### src/rtl/pipeline_sequencer.sv
// pipeline_sequencer: instruction registers for stages 1..STAGES after fetch.
// Inserts interlock bubbles on read-after-write hazards, flushes on PC load,
// freezes on halt and counts inserted bubbles with a saturating counter.
module pipeline_sequencer #(
  parameter int INSTR_W = 16,
  parameter int STAGES  = 2,
  parameter int RADDR_W = 5,
  parameter int RD_LSB  = 8,
  parameter int RS1_LSB = 8,
  parameter int RS2_LSB = 3,
  parameter logic [INSTR_W-1:0] NOP_INSTR = '0
) (
  input  logic                      clk,
  input  logic                      reset,
  input  logic [INSTR_W-1:0]        instr,
  input  logic                      dec_wr,
  input  logic                      dec_rs1,
  input  logic                      dec_rs2,
  input  logic                      flush,
  input  logic                      halt,
  output logic [STAGES*INSTR_W-1:0] stage_instr,
  output logic [STAGES-1:0]         stage_valid,
  output logic [RADDR_W-1:0]        wr_addr,
  output logic                      wr_valid,
  output logic                      fetch_en,
  output logic [15:0]               bubble_cnt
);

  // Per-stage instruction, valid and write flags. Source-use flags are only
  // ever consulted while the instruction sits in stage 1, so only stage 1 keeps them.
  logic [INSTR_W-1:0] instr_q [1:STAGES];
  logic [STAGES:1]    vld_q;
  logic [STAGES:1]    wr_q;
  logic               rs1_q;
  logic               rs2_q;
  logic [15:0]        bubble_cnt_q;
  logic               hazard;

  function automatic logic [15:0] sat_inc(input logic [15:0] v);
    return (v == 16'hFFFF) ? v : v + 16'd1;
  endfunction

  // RAW check: stage 1 sources against every older in-flight writer (no bypass).
  always_comb begin
    hazard = 1'b0;
    for (int k = 2; k <= STAGES; k++) begin
      if (vld_q[1] && vld_q[k] && wr_q[k]) begin
        if (rs1_q && (instr_q[k][RD_LSB +: RADDR_W] == instr_q[1][RS1_LSB +: RADDR_W]))
          hazard = 1'b1;
        if (rs2_q && (instr_q[k][RD_LSB +: RADDR_W] == instr_q[1][RS2_LSB +: RADDR_W]))
          hazard = 1'b1;
      end
    end
  end

  // Stage registers: halt > flush > interlock bubble > normal advance.
  always_ff @(posedge clk or negedge reset) begin
    if (!reset) begin
      for (int k = 1; k <= STAGES; k++) instr_q[k] <= NOP_INSTR;
      vld_q        <= '0;
      wr_q         <= '0;
      rs1_q        <= 1'b0;
      rs2_q        <= 1'b0;
      bubble_cnt_q <= '0;
    end else if (!halt) begin
      if (flush) begin
        for (int k = 1; k <= STAGES; k++) instr_q[k] <= NOP_INSTR;
        vld_q <= '0;
        wr_q  <= '0;
        rs1_q <= 1'b0;
        rs2_q <= 1'b0;
      end else if (hazard) begin
        // stage 1 holds its reader; a bubble enters stage 2; older stages drain
        instr_q[2] <= NOP_INSTR;
        vld_q[2]   <= 1'b0;
        wr_q[2]    <= 1'b0;
        for (int k = 3; k <= STAGES; k++) begin
          instr_q[k] <= instr_q[k-1];
          vld_q[k]   <= vld_q[k-1];
          wr_q[k]    <= wr_q[k-1];
        end
        bubble_cnt_q <= sat_inc(bubble_cnt_q);
      end else begin
        instr_q[1] <= instr;
        vld_q[1]   <= 1'b1;
        wr_q[1]    <= dec_wr;
        rs1_q      <= dec_rs1;
        rs2_q      <= dec_rs2;
        for (int k = 2; k <= STAGES; k++) begin
          instr_q[k] <= instr_q[k-1];
          vld_q[k]   <= vld_q[k-1];
          wr_q[k]    <= wr_q[k-1];
        end
      end
    end
  end

  genvar g;
  for (g = 1; g <= STAGES; g++) begin : g_pack
    assign stage_instr[(g-1)*INSTR_W +: INSTR_W] = instr_q[g];
  end

  assign stage_valid = vld_q;
  assign wr_addr     = instr_q[STAGES][RD_LSB +: RADDR_W];
  assign wr_valid    = vld_q[STAGES] & wr_q[STAGES];
  assign fetch_en    = !halt && !hazard;
  assign bubble_cnt  = bubble_cnt_q;

endmodule

### config.mk
export PLATFORM = ihp-sg13g2
export DESIGN_NAME = pipeline_sequencer
export DESIGN_NICKNAME = d
export VERILOG_FILES = /design/src/rtl/pipeline_sequencer.sv
export SDC_FILE = /design/constraint.sdc
export NUM_CORES = 1
export LEC_CHECK = 0
export BUFFER_PORTS_ARGS = -buffer_cell sg13g2_buf_4
export CORE_MARGIN = 20
export CORE_UTILIZATION = 50
export DETAILED_ROUTE_END_ITERATION = 8
export GPL_TIMING_DRIVEN = 0
export PLACE_DENSITY = 0.8
export SLEW_MARGIN = 20
export SYNTH_ARGS = -nofsm -noshare
export SYNTH_HDL_FRONTEND = slang
export SYNTH_SLANG_ARGS = --single-unit
### constraint.sdc
create_clock -name clk -period 1.7 [get_ports clk]
set_input_delay 0.17 -clock clk [delete_from_list [all_inputs] [get_ports clk]]
set_output_delay 0.17 -clock clk [all_outputs]
set_load 0.02 [all_outputs]
-- Yosys cells after proc, flatten, opt, wreduce, memory -nomap -nowiden
Index checks and enable logic that the tools add are counted.
- add/subtract/negate cells: 1
- $mul: 0
- div/mod/pow operators: 0
- magnitude comparators: 0
- equality and inequality tests: 4
- shifts and indexed selects: 0
- mux-type cells: 16
- bitwise logic cells: 4
- reductions and logical operators: 9
- operator list (kind ; count):
    two-way mux 16 bit ; 2
    two-way mux 32 bit ; 1
    adder 16 x 1 -> 16 bit, second input constant ; 1
    == test 16 bit, second input constant ; 1
    two-way mux 1 bit ; 11
    == test 5 bit ; 2
    logical AND 1 bit ; 5
    two-way mux 2 bit ; 2
    AND reduction 4 bit ; 1
    inverter 1 bit ; 3
    logical NOT 1 bit ; 2
    != test 2 bit, second input constant ; 1
    AND reduction 2 bit ; 1
    AND 1 bit ; 1
- bits in registers: 54
- bits in latches: 0
- RAM bits: 0
- ROM bits: 0
- input port bits: 23
- logic and storage cells: 43
- memories kept: 0

-- Logic depth before layout (Yosys ltp)
Gate-level depths: netlist (run 1).
- depth in word-level cells: 7
- mapped depth: 7
- mapped depth without buffers: 5

-- Least setup slack after synthesis (run 1)
No wires, ideal clock.
- kind: reg-to-reg
- from: register bubble_cnt_q[2], in the netlist bubble_cnt[2]
- to: register bubble_cnt_q[12], in the netlist bubble_cnt[12]
- setup time: 0.123 ns
- data arrival time: 1.167 ns
- required time: 1.577 ns
- path slack: 0.411 ns
- cell stages (with the launch flop): 5
- buffers on the path: 0
- cells stage by stage: dfrbpq_1 -> nand4_1 -> or4_1 -> nor4_1 -> mux2_1
- longest elaborated chain between the ends: 3
- elaborated cells between the ends (all ways): 4
- ends and longest elaborated chain (item ; RTL line ; RTL):
    start: declaration ; 36 ; logic [15:0] bubble_cnt_q;
    start signal: assignment ; 82 ; bubble_cnt_q <= sat_inc(bubble_cnt_q);
    branches (longest 3 deep; another with adder 16 x 1 -> 16 bit) ; -- ;
Parallel ways; which one is timed is not known.
A chain may end at the register's enable or synchronous reset.

-- Worst setup path after layout (run 1)
- from: register vld_q, in the netlist stage_valid[0]
- to: register bubble_cnt_q[3], in the netlist bubble_cnt[3]
- longest elaborated chain between the ends: 4
- ends and longest elaborated chain (item ; RTL line ; RTL):
    start: declaration ; 32 ; logic [STAGES:1] vld_q;
    start signal: indexed assignment ; 79 ; vld_q[k] <= vld_q[k-1];
    start signal: indexed assignment ; 91 ; vld_q[k] <= vld_q[k-1];
    logical AND 1 bit (2 in series) ; 47 ; if (vld_q[1] && vld_q[k] && wr_q[k]) begin
    two-way mux 1 bit ; 47 ;
    AND reduction 4 bit (no line) ; -- ;
No other way between the ends.

==> out/qor.csv, run 1 <==
metric;value;unit
sequential cell area;2650;um^2
die height;140;um
WP data required;1.80;ns
core area;9430;um^2
PwrDens;401;nW/um^2
die area;19600;um^2
cts hold-fix bufs;0;
Final Hold Viols;0;
CP Cell Sequence;nand4_1 -> nor3_2 -> a22oi_1 -> buf_2 -> buf_2 -> buf_1 -> nor4_1 -> xor2_1;
Setup crit end kind;flop;
antenna-violating nets left;0;
Antenna Cells;0;
Worst-path clk slew;0.05;ns
CTS Buffer Depth;2;
Fin Hold WS;0.0981;ns
RSZ-0062 raised after global routing;no;
Vias;2440;
Worst Clk Skew;0.00622;ns
post-synth top area share;52.8;%
post-layout min period;1.60;ns
CTS H-tree lvls;3;
CTS tree;done;
GPL Wtd Cong;0.520;
die width;140;um
Area growth, synth to finish;29.8;%
layout cell share with drive strength beyond 1;21.9;%
# IOs;80;
Mapped Nets;330;
Slew Limit Fails;0;
setup TNS;0;ns
flops & latches, synth;54;
DRT iter0 DRCs;220;
top cells by area, synth;dfrbpq_1 (53%), nand2b_1 (7.1%), nand2_1 (6.8%);
DR WL/cell;26.4;um
top_reg_cell synth;dfrbpq_1;
Crit path top cell by count;buf_2;
CP max stage delay;0.25;ns
final setup violating endpoints;0;
CP top delay family;simple AND/OR/NAND/NOR gates;
initial antenna violation count;0;
Detailed Routing Iterations Pass 1;4;
max-fanout violation count;0;
largest net degree at the start of global routing;9;
largest area contributor in the netlist;dfrbpq_1;
Mean Syn Cell Area;16.3;um^2
post-DP HPWL;9090;um
fraction of the cycle the final worst path needs;93.9;%
total buffers and inverters traversed by the critical path;3;
clock latency on the worst-skew pair;0.24;ns
Routed WL;11200;um
post-synth cell types;24;
Syn Inst Count;307;
clock sink count;54;
Crit Path Max Fanout;8;
Setup CP Type;reg -> reg;
register area share after synthesis;52.8;%
worst-margin pin slew;0.313;ns
crit path DAT;1.70;ns
port bufs;79;
postcts setup bufs;0;
CTS Root Buffer Type;buf_4;
n_taps;0;
routed vias/inst;5.75;
first-pass GRT wire length;17100;um
Starting Density;53.1;%
std cell rows;25;
Final nets;447;
# DRC;0;
filler instances;464;
Max Cap Viol;0;
Multi-input gate area;2100;um^2
total congestion overflow;0;
CTS buffer count;9;
CTS resizes;0;
leakage power;0.226;uW
CP Launch Type;flop;
total track usage;8.01;%
HP Class;in -> reg;
status;finished clean;
Slowest-stage cell, CP;dfrbpq_1;
vias in the first global route;2408;
number of synthesis warnings;1;
Slew headroom;87.5;%
top achievable clock speed;626;MHz
Synth Cell Area;5010;um^2
Peak VDD IR;5.01;mV
-- flip-flops by register name (all words and copies together), names as in the netlist --
signal / cells
bubble_cnt: 16
rs1_q: 1
rs2_q: 1
stage_instr: 32
stage_valid: 2
wr_q: 2
-- cell usage in the layout (no fill, tap or decap), drive strengths merged, types with 5 or more instances in the layout --
cell    synthesis  final
buf            21    136
dfrbpq         54     54
inv            21     23
mux2            5      5
nand2          47     47
nand2b         39     39
nand3           6      6
nand3b         19     19
nand4           6      6
nor3           13     13
nor4            5      5
o21ai          37     37
xor2           18     18
-- final cells by class --
class | count | area share (%)
Inverter | 21 | 1.76
Buffer | 21 | 2.40
Timing Repair Buffer | 106 | 20.7
Clock inverter | 2 | 0.167
Multi-Input combinational cell | 211 | 32.3
Clock buffer | 9 | 2.01
Sequential cell | 54 | 40.7
-- where the power goes --
part / total (uW) / internal [uW] / switching (uW)
registers: 1840 / 1790 / 47.7
logic: 311 / 157 / 154
clock network: 458 / 199 / 259
-- metal layers --
layer | vias up | routed length, um | GRT usage (%)
Metal5 | - | 0 | 0
Metal4 | 0 | 363 | 0
Metal3 | 69 | 4530 | 11.4
Metal2 | 1079 | 6310 | 22.0
Metal1 | 1292 | - | -
-- cell usage after synthesis (all sizes together), types with 2 or more instances --
cell,count
dfrbpq,54
nand2,47
nand2b,39
o21ai,37
buf,21
inv,21
nand3b,19
xor2,18
nor3,13
nand3,6
nand4,6
mux2,5
nor4,5
nor2,4
a21o,2
or2,2
or4,2
xnor2,2
-- final timing paths --
| kind | depth (start not counted) | from | slack (ns) | end |
|---|---|---|---|---|
| setup / recovery | 8 | stage_valid[0]$_DFFE_PN0P_ | 0.10 | bubble_cnt[3]$_DFFE_PN0P_ |
| hold / removal | 3 | instr[11] | 0.1 | stage_instr[11]$_DFFE_PN0P_ |
| setup reg to reg | 8 | stage_valid[0]$_DFFE_PN0P_ | 0.10 | bubble_cnt[3]$_DFFE_PN0P_ |
| hold reg to reg | 1 | bubble_cnt[6]$_DFFE_PN0P_ | 0.30 | bubble_cnt[6]$_DFFE_PN0P_ |
| max in group asynchronous | 3 | reset | 1.14 | bubble_cnt[11]$_DFFE_PN0P_ |
| min in group asynchronous | 3 | reset | 0.43 | stage_instr[14]$_DFFE_PN0P_ |
-- worst min-delay path, delay by kind of cell --
family	cells	cell delay, ns
simple gates	2	0.09
buf+inv	1	0.06
-- cell families after synthesis --
logic type      Yosys count  synth area share [%]
xor+xnor                 20                  5.79
compound gates           41                  7.71
buf+inv                  42                  5.39
flops                    54                  52.8
simple gates            145                  26.5
mux                       5                  1.81
-- stage by stage --
stage | std cells | utilization [%] | cell area, um^2 | power (uW) | worst slack [ns]
after detailed placement | 413 | 67.4 | 6360 | 2170 | 0.0764
after global placement | 386 | 65.3 | 6160 | 2150 | 0.311
final | 424 | 69.0 | 6510 | 2610 | 0.103
after global routing | 424 | 69.0 | 6510 | 2690 | 0.00377
after floorplan | 307 | - | 5010 | 1990 | 0.411
after CTS | 424 | 68.9 | 6500 | 2620 | 0.0617
No activity file was read; power rests on OpenSTA's default activity.
==> run 2: changes to the inputs <==
--- a/config.mk
+++ b/config.mk
@@ -9,8 +9,8 @@
 export CORE_MARGIN = 20
 export CORE_UTILIZATION = 50
 export DETAILED_ROUTE_END_ITERATION = 8
-export GPL_TIMING_DRIVEN = 0
-export PLACE_DENSITY = 0.8
+export GPL_TIMING_DRIVEN = 1
+export PLACE_DENSITY = 0.87
 export SLEW_MARGIN = 20
 export SYNTH_ARGS = -nofsm -noshare
 export SYNTH_HDL_FRONTEND = slang
==> out/qor.csv, run 2 (synthesized netlist as in run 1, its figures left out) <==
metric;value;unit;change
status;finished clean;;unchanged
port bufs;79;;unchanged
leakage power;0.234;uW;was 0.226 uW
clock sink count;54;;unchanged
postcts setup bufs;0;;unchanged
std cell rows;25;;unchanged
PwrDens;405;nW/um^2;was 401 nW/um^2
fraction of the cycle the final worst path needs;91.1;%;was 93.9%
grt peak-use layer;Metal2;;unchanged
Setup crit end kind;output pin;;was flop
Final Hold Viols;0;;unchanged
CTS tree;done;;unchanged
Slew headroom;90.6;%;was 87.5%
CP top delay family;buffers and inverters;;was simple AND/OR/NAND/NOR gates
Final nets;433;;was 447
total buffers and inverters traversed by the critical path;3;;unchanged
Starting Density;53.1;%;unchanged
commonest non-fill, non-tap cells in the layout;buf_4 (88), dfrbpq_1 (54), nand2_1 (47), nand2b_1 (39), o21ai_1 (37);;was buf_4 (88), dfrbpq_1 (54), nand2_1 (47), buf_1 (45), nand2b_1 (39)
DRT iter0 DRCs;204;;was 220
CP max stage delay;0.26;ns;was 0.25 ns
final core utilization;67.8;%;was 69.0%
most common cell after layout, fill and taps aside;buf_4;;unchanged
Metal3 usage;9.95;%;was 11.4%
Peak VDD IR;4.50;mV;was 5.01 mV
Multi-input gate area;2100;um^2;about the same
max reg flops;32;;unchanged
Max Cap Viol;0;;unchanged
filler instances;462;;was 464
Crit Path Max Fanout;8;;unchanged
CTS Root Buffer Type;buf_4;;unchanged
max-fanout violation count;0;;unchanged
antenna-violating nets left;0;;unchanged
Setup CP Type;reg -> out;;was reg -> reg
n_taps;0;;unchanged
# IOs;80;;unchanged
setup TNS;0;ns;unchanged
GRT Metal4 Usage;0.191;%;was 0%
vias in the first global route;2383;;was 2,408
Worst-path clk slew;0.05;ns;about the same
layout cell share with drive strength beyond 1;22.4;%;was 21.9%
die width;140;um;unchanged
initial antenna violation count;0;;unchanged
dpl ws;0.212;ns;was 0.0764 ns
core area;9430;um^2;unchanged
Vias;2417;;was 2,440
crit path DAT;1.38;ns;was 1.70 ns
Metal2 usage;20.8;%;was 22.0%
sequential cell area;2650;um^2;unchanged
post-layout min period;1.55;ns;was 1.60 ns
GPL Wtd Cong;0.500;;was 0.520
Slowest-stage cell, CP;dfrbpq_1;;unchanged
first-pass GRT wire length;16200;um;was 17,100 um
HP Class;in -> reg;;unchanged
CP Launch Type;flop;;unchanged
die height;140;um;unchanged
clock latency on the worst-skew pair;0.23;ns;was 0.24 ns
total congestion overflow;0;;unchanged
top achievable clock speed;646;MHz;was 626 MHz
final setup violating endpoints;0;;unchanged
Area growth, synth to finish;27.6;%;was 29.8%
# DRC;0;;unchanged
DR WL/cell;25.4;um;was 26.4 um
Antenna Cells;0;;unchanged
Worst Clk Skew;0.00488;ns;was 0.00622 ns
Routed WL;10400;um;was 11,200 um
worst-margin pin slew;0.235;ns;was 0.313 ns
CTS buffer count;9;;unchanged
largest net degree at the start of global routing;9;;unchanged
total track usage;7.39;%;was 8.01%
Slew Limit Fails;0;;unchanged
final non-filler cell area;6400;um^2;was 6510 um^2
die area;19600;um^2;unchanged
Detailed Routing Iterations Pass 1;4;;unchanged
post-DP HPWL;8480;um;was 9090 um
Placed Area;6250;um^2;was 6360 um^2
WP data required;1.53;ns;was 1.80 ns
CTS H-tree lvls;3;;unchanged
CP Cell Sequence;xor2_1 -> nor3_1 -> a221oi_1 -> buf_2 -> buf_1 -> buf_4;;was nand4_1 -> nor3_2 -> a22oi_1 -> buf_2 -> buf_2 -> buf_1 -> nor4_1 -> xor2_1
routed vias/inst;5.90;;was 5.75
Final WS setup;0.151;ns;was 0.103 ns
CTS Buffer Depth;2;;unchanged
RSZ-0062 raised after global routing;no;;unchanged
[run 2: worst paths after layout]
check | startpoint | end | slack (ns) | depth (start not counted)
worst min-delay path | instr[9] | stage_instr[9]$_DFFE_PN0P_ | 0.11 | 3
worst min register to register | stage_instr[19]$_DFFE_PN0N_ | stage_instr[19]$_DFFE_PN0N_ | 0.30 | 2
min in group asynchronous | reset | stage_instr[9]$_DFFE_PN0P_ | 0.16 | 1
worst max-delay path | stage_instr[27]$_DFFE_PN0N_ | fetch_en | 0.15 | 6
worst max register to register | stage_valid[1]$_DFFE_PN0N_ | bubble_cnt[3]$_DFFE_PN0P_ | 0.18 | 7
max in group asynchronous | reset | bubble_cnt[14]$_DFFE_PN0P_ | 1.08 | 3
[run 2: worst reg2reg max path, stage delays in order (launching register included)]
cell and delay, ns:
dfrbpq_1 0.24, nand4_1 0.16, nor3_1 0.16, a22oi_1 0.11
buf_1 0.16, buf_1 0.17, nor4_1 0.23, xor2_1 0.16
[run 2: routing by layer]
metal | wire length (um) | vias up
Metal4 | 392 | 0
Metal5 | 0 | -
Metal2 | 6080 | 1083
Metal1 | - | 1264
Metal3 | 3960 | 70
[run 2: through the flow]
| stage | hold slack [ns] | instances | total power (uW) |
|---|---|---|---|
| after floorplan | 0.267 | 307 | 1990 |
| after global placement | 0.281 | 399 | 2150 |
| after detailed placement | 0.286 | 399 | 2160 |
| after CTS | 0.0963 | 410 | 2610 |
| after global routing | 0.0917 | 410 | 2680 |
| final | 0.110 | 410 | 2590 |
[run 2: area by class of cell]
type                    instances  area share, %
multi-input cells             211           32.8
repair buffers                113           21.9
flip-flops and latches         54           41.4
clock inverters                 2          0.170
inverters                      21           1.79
clock buffers                   9           2.04
[run 2: report_power, final]
part,switching (uW),internal [uW],total (uW)
logic,147,152,299
registers,48.4,1790,1840
clock network,252,199,451
total,448,2140,2590
[run 2: timing repair]
| item | in CTS | in global routing |
|---|---|---|
| setup endpoints to repair | 0 | 1 |
| hold buffers | 0 | 0 |
| gates resized for setup | 0 | 1 |
==> run 3: changes to the inputs <==
==> constraint.sdc (replaced) <==
create_clock -name clk -period 2 [get_ports clk]
set_input_delay 0.2 -clock clk [delete_from_list [all_inputs] [get_ports clk]]
set_output_delay 0.2 -clock clk [all_outputs]
set_load 0.02 [all_outputs]
==> out/qor.csv, run 3 (synthesized netlist as in run 1, its figures left out) <==
metric;value;unit;change
first-pass GRT wire length;15900;um;was 16,200 um
Crit Path Max Fanout;6;;was 8
Routed WL;10300;um;was 10,400 um
Peak VDD IR;4.37;mV;was 4.50 mV
Worst Clk Skew;0.00430;ns;was 0.00488 ns
commonest non-fill, non-tap cells in the layout;buf_4 (88), dfrbpq_1 (54), nand2_1 (47), nand2b_1 (39), o21ai_1 (37);;unchanged
RSZ-0062 raised after global routing;no;;unchanged
worst-margin pin slew;0.487;ns;was 0.235 ns
Area growth, synth to finish;26.9;%;was 27.6%
CTS buffer count;9;;unchanged
# DRC;0;;unchanged
WP data required;1.80;ns;was 1.53 ns
die area;19600;um^2;unchanged
DRT iter0 DRCs;109;;was 204
hold endpoint;stage_instr[13]$_DFFE_PN0P_;;was stage_instr[9]$_DFFE_PN0P_
Worst-path clk slew;0.05;ns;about the same
DR WL/cell;25.4;um;about the same
n_taps;0;;unchanged
CTS Root Buffer Type;buf_4;;unchanged
port bufs;79;;unchanged
post-DP HPWL;8380;um;was 8480 um
die height;140;um;unchanged
total congestion overflow;0;;unchanged
clock latency on the worst-skew pair;0.24;ns;was 0.23 ns
max reg flops;32;;unchanged
GPL Wtd Cong;0.503;;was 0.500
die width;140;um;unchanged
Metal2 WL;6110;um;was 6080 um
Detailed Routing Iterations Pass 1;4;;unchanged
Final Hold Viols;0;;unchanged
top achievable clock speed;631;MHz;
FF-to-FF Start;stage_valid[1]$_DFFE_PN0N_;;unchanged
CTS H-tree lvls;3;;unchanged
reg2reg setup slack;0.46;ns;was 0.18 ns
Slew headroom;80.6;%;was 90.6%
Tot Pwr;2210;uW;was 2590 uW
status;finished clean;;unchanged
# IOs;80;;unchanged
std cell rows;25;;unchanged
final setup violating endpoints;0;;unchanged
layout cell share with drive strength beyond 1;21.9;%;was 22.4%
min-delay src;instr[13];;was instr[9]
CTS Buffer Depth;2;;unchanged
Vias;2395;;was 2,417
most common cell after layout, fill and taps aside;buf_4;;unchanged
CP max stage delay;0.43;ns;was 0.26 ns
Starting Density;53.1;%;unchanged
Final nets;429;;was 433
HP Class;in -> reg;;unchanged
Setup CP Type;reg -> out;;unchanged
total buffers and inverters traversed by the critical path;1;;was 3
antenna-violating nets left;0;;unchanged
Metal4 Routed Length;232;um;was 392 um
Slew Limit Fails;0;;unchanged
Slowest-stage cell, CP;a221oi_1;;was dfrbpq_1
routed vias/inst;5.90;;about the same
total track usage;7.29;%;was 7.39%
reg2reg end;bubble_cnt[6]$_DFFE_PN0P_;;was bubble_cnt[3]$_DFFE_PN0P_
fraction of the cycle the final worst path needs;79.3;%;
crit path DAT;1.39;ns;was 1.38 ns
Setup crit end kind;output pin;;unchanged
setup TNS;0;ns;unchanged
hold depth;3;;unchanged
Antenna Cells;0;;unchanged
core area;9430;um^2;unchanged
largest net degree at the start of global routing;9;;unchanged
post-layout min period;1.59;ns;
leakage power;0.235;uW;was 0.234 uW
CP Cell Sequence;xor2_1 -> nor3_1 -> a221oi_1 -> buf_4;;was xor2_1 -> nor3_1 -> a221oi_1 -> buf_2 -> buf_1 -> buf_4
CP Launch Type;flop;;unchanged
PwrDens;347;nW/um^2;was 405 nW/um^2
postcts setup bufs;0;;unchanged
Max Cap Viol;0;;unchanged
CTS resizes;0;;unchanged
Worst R2R Path Depth;7;;unchanged
Metal3 routed wirelength;3960;um;unchanged
max-fanout violation count;0;;unchanged
CP top delay family;compound AO/OA/AOI/OAI gates;;was buffers and inverters
initial antenna violation count;0;;unchanged
vias in the first global route;2373;;was 2,383
CTS tree;done;;unchanged
cts hold-fix bufs;0;;unchanged
clock sink count;54;;unchanged
[run 3: changes by cell type in the layout (fill, tap and decap cells not counted), sizes merged]
cell,delta
buf,-4
[run 3: cell type report]
class | count | area (um^2)
fill | 458 | 3070
clock buffer | 9 | 131
inverter | 21 | 114
clock inverter | 2 | 10.9
timing repair buffer | 109 | 1360
multi-input combinational | 211 | 2100
sequential | 54 | 2650
[run 3: worst register-to-register path, stage delays in order (launching register included)]
cell	delay, ns
dfrbpq_1	0.25
nand4_1	0.15
nor3_1	0.15
a22oi_1	0.22
buf_1	0.15
buf_1	0.14
nor4_1	0.21
xor2_1	0.14
[run 3: power breakdown]
| group | switching, uW | internal [uW] |
|---|---|---|
| registers | 41.8 | 1520 |
| logic | 126 | 128 |
| clock network | 221 | 169 |
| total | 388 | 1820 |
[run 3: per-layer routing]
| layer | track usage (%) | vias to the layer above | part of all wire, % |
|---|---|---|---|
| Metal4 | 0.143 | 0 | 2.3 |
| Metal1 | - | 1254 | - |
| Metal3 | 9.76 | 52 | 38 |
| Metal2 | 20.7 | 1089 | 59 |
| Metal5 | 0 | - | 0 |
[run 3: worst max-delay path by stage]
stage | start | to | depth (start not counted) | slack [ns]
6_report | stage_instr[27]$_DFFE_PN0N_ | fetch_en | 4 | 0.41
4_1_cts | stage_instr[27]$_DFFE_PN0N_ | fetch_en | 4 | 0.43
3_3_place_gp | stage_valid[1]$_DFFE_PN0N_ | bubble_cnt[6]$_DFFE_PN0P_ | 7 | 0.54
5_1_grt | stage_instr[24]$_DFFE_PN0N_ | fetch_en | 4 | 0.29
3_5_place_dp | stage_valid[1]$_DFFE_PN0N_ | bubble_cnt[6]$_DFFE_PN0P_ | 7 | 0.50
2_1_floorplan | bubble_cnt[2]$_DFFE_PN0P_ | bubble_cnt[12]$_DFFE_PN0P_ | 4 | 0.71
[run 3: metrics by stage]
step | utilization [%] | std cells | hold WS [ns] | instance area, um^2 | setup WS, ns
3_5_place_dp | 65.9 | 395 | 0.286 | 6220 | 0.504
2_1_floorplan | - | 307 | 0.287 | 5010 | 0.711
4_1_cts | 67.4 | 406 | 0.126 | 6360 | 0.434
6_report | 67.4 | 406 | 0.132 | 6360 | 0.414
3_3_place_gp | 65.9 | 395 | 0.281 | 6220 | 0.539
5_1_grt | 67.4 | 406 | 0.116 | 6360 | 0.291
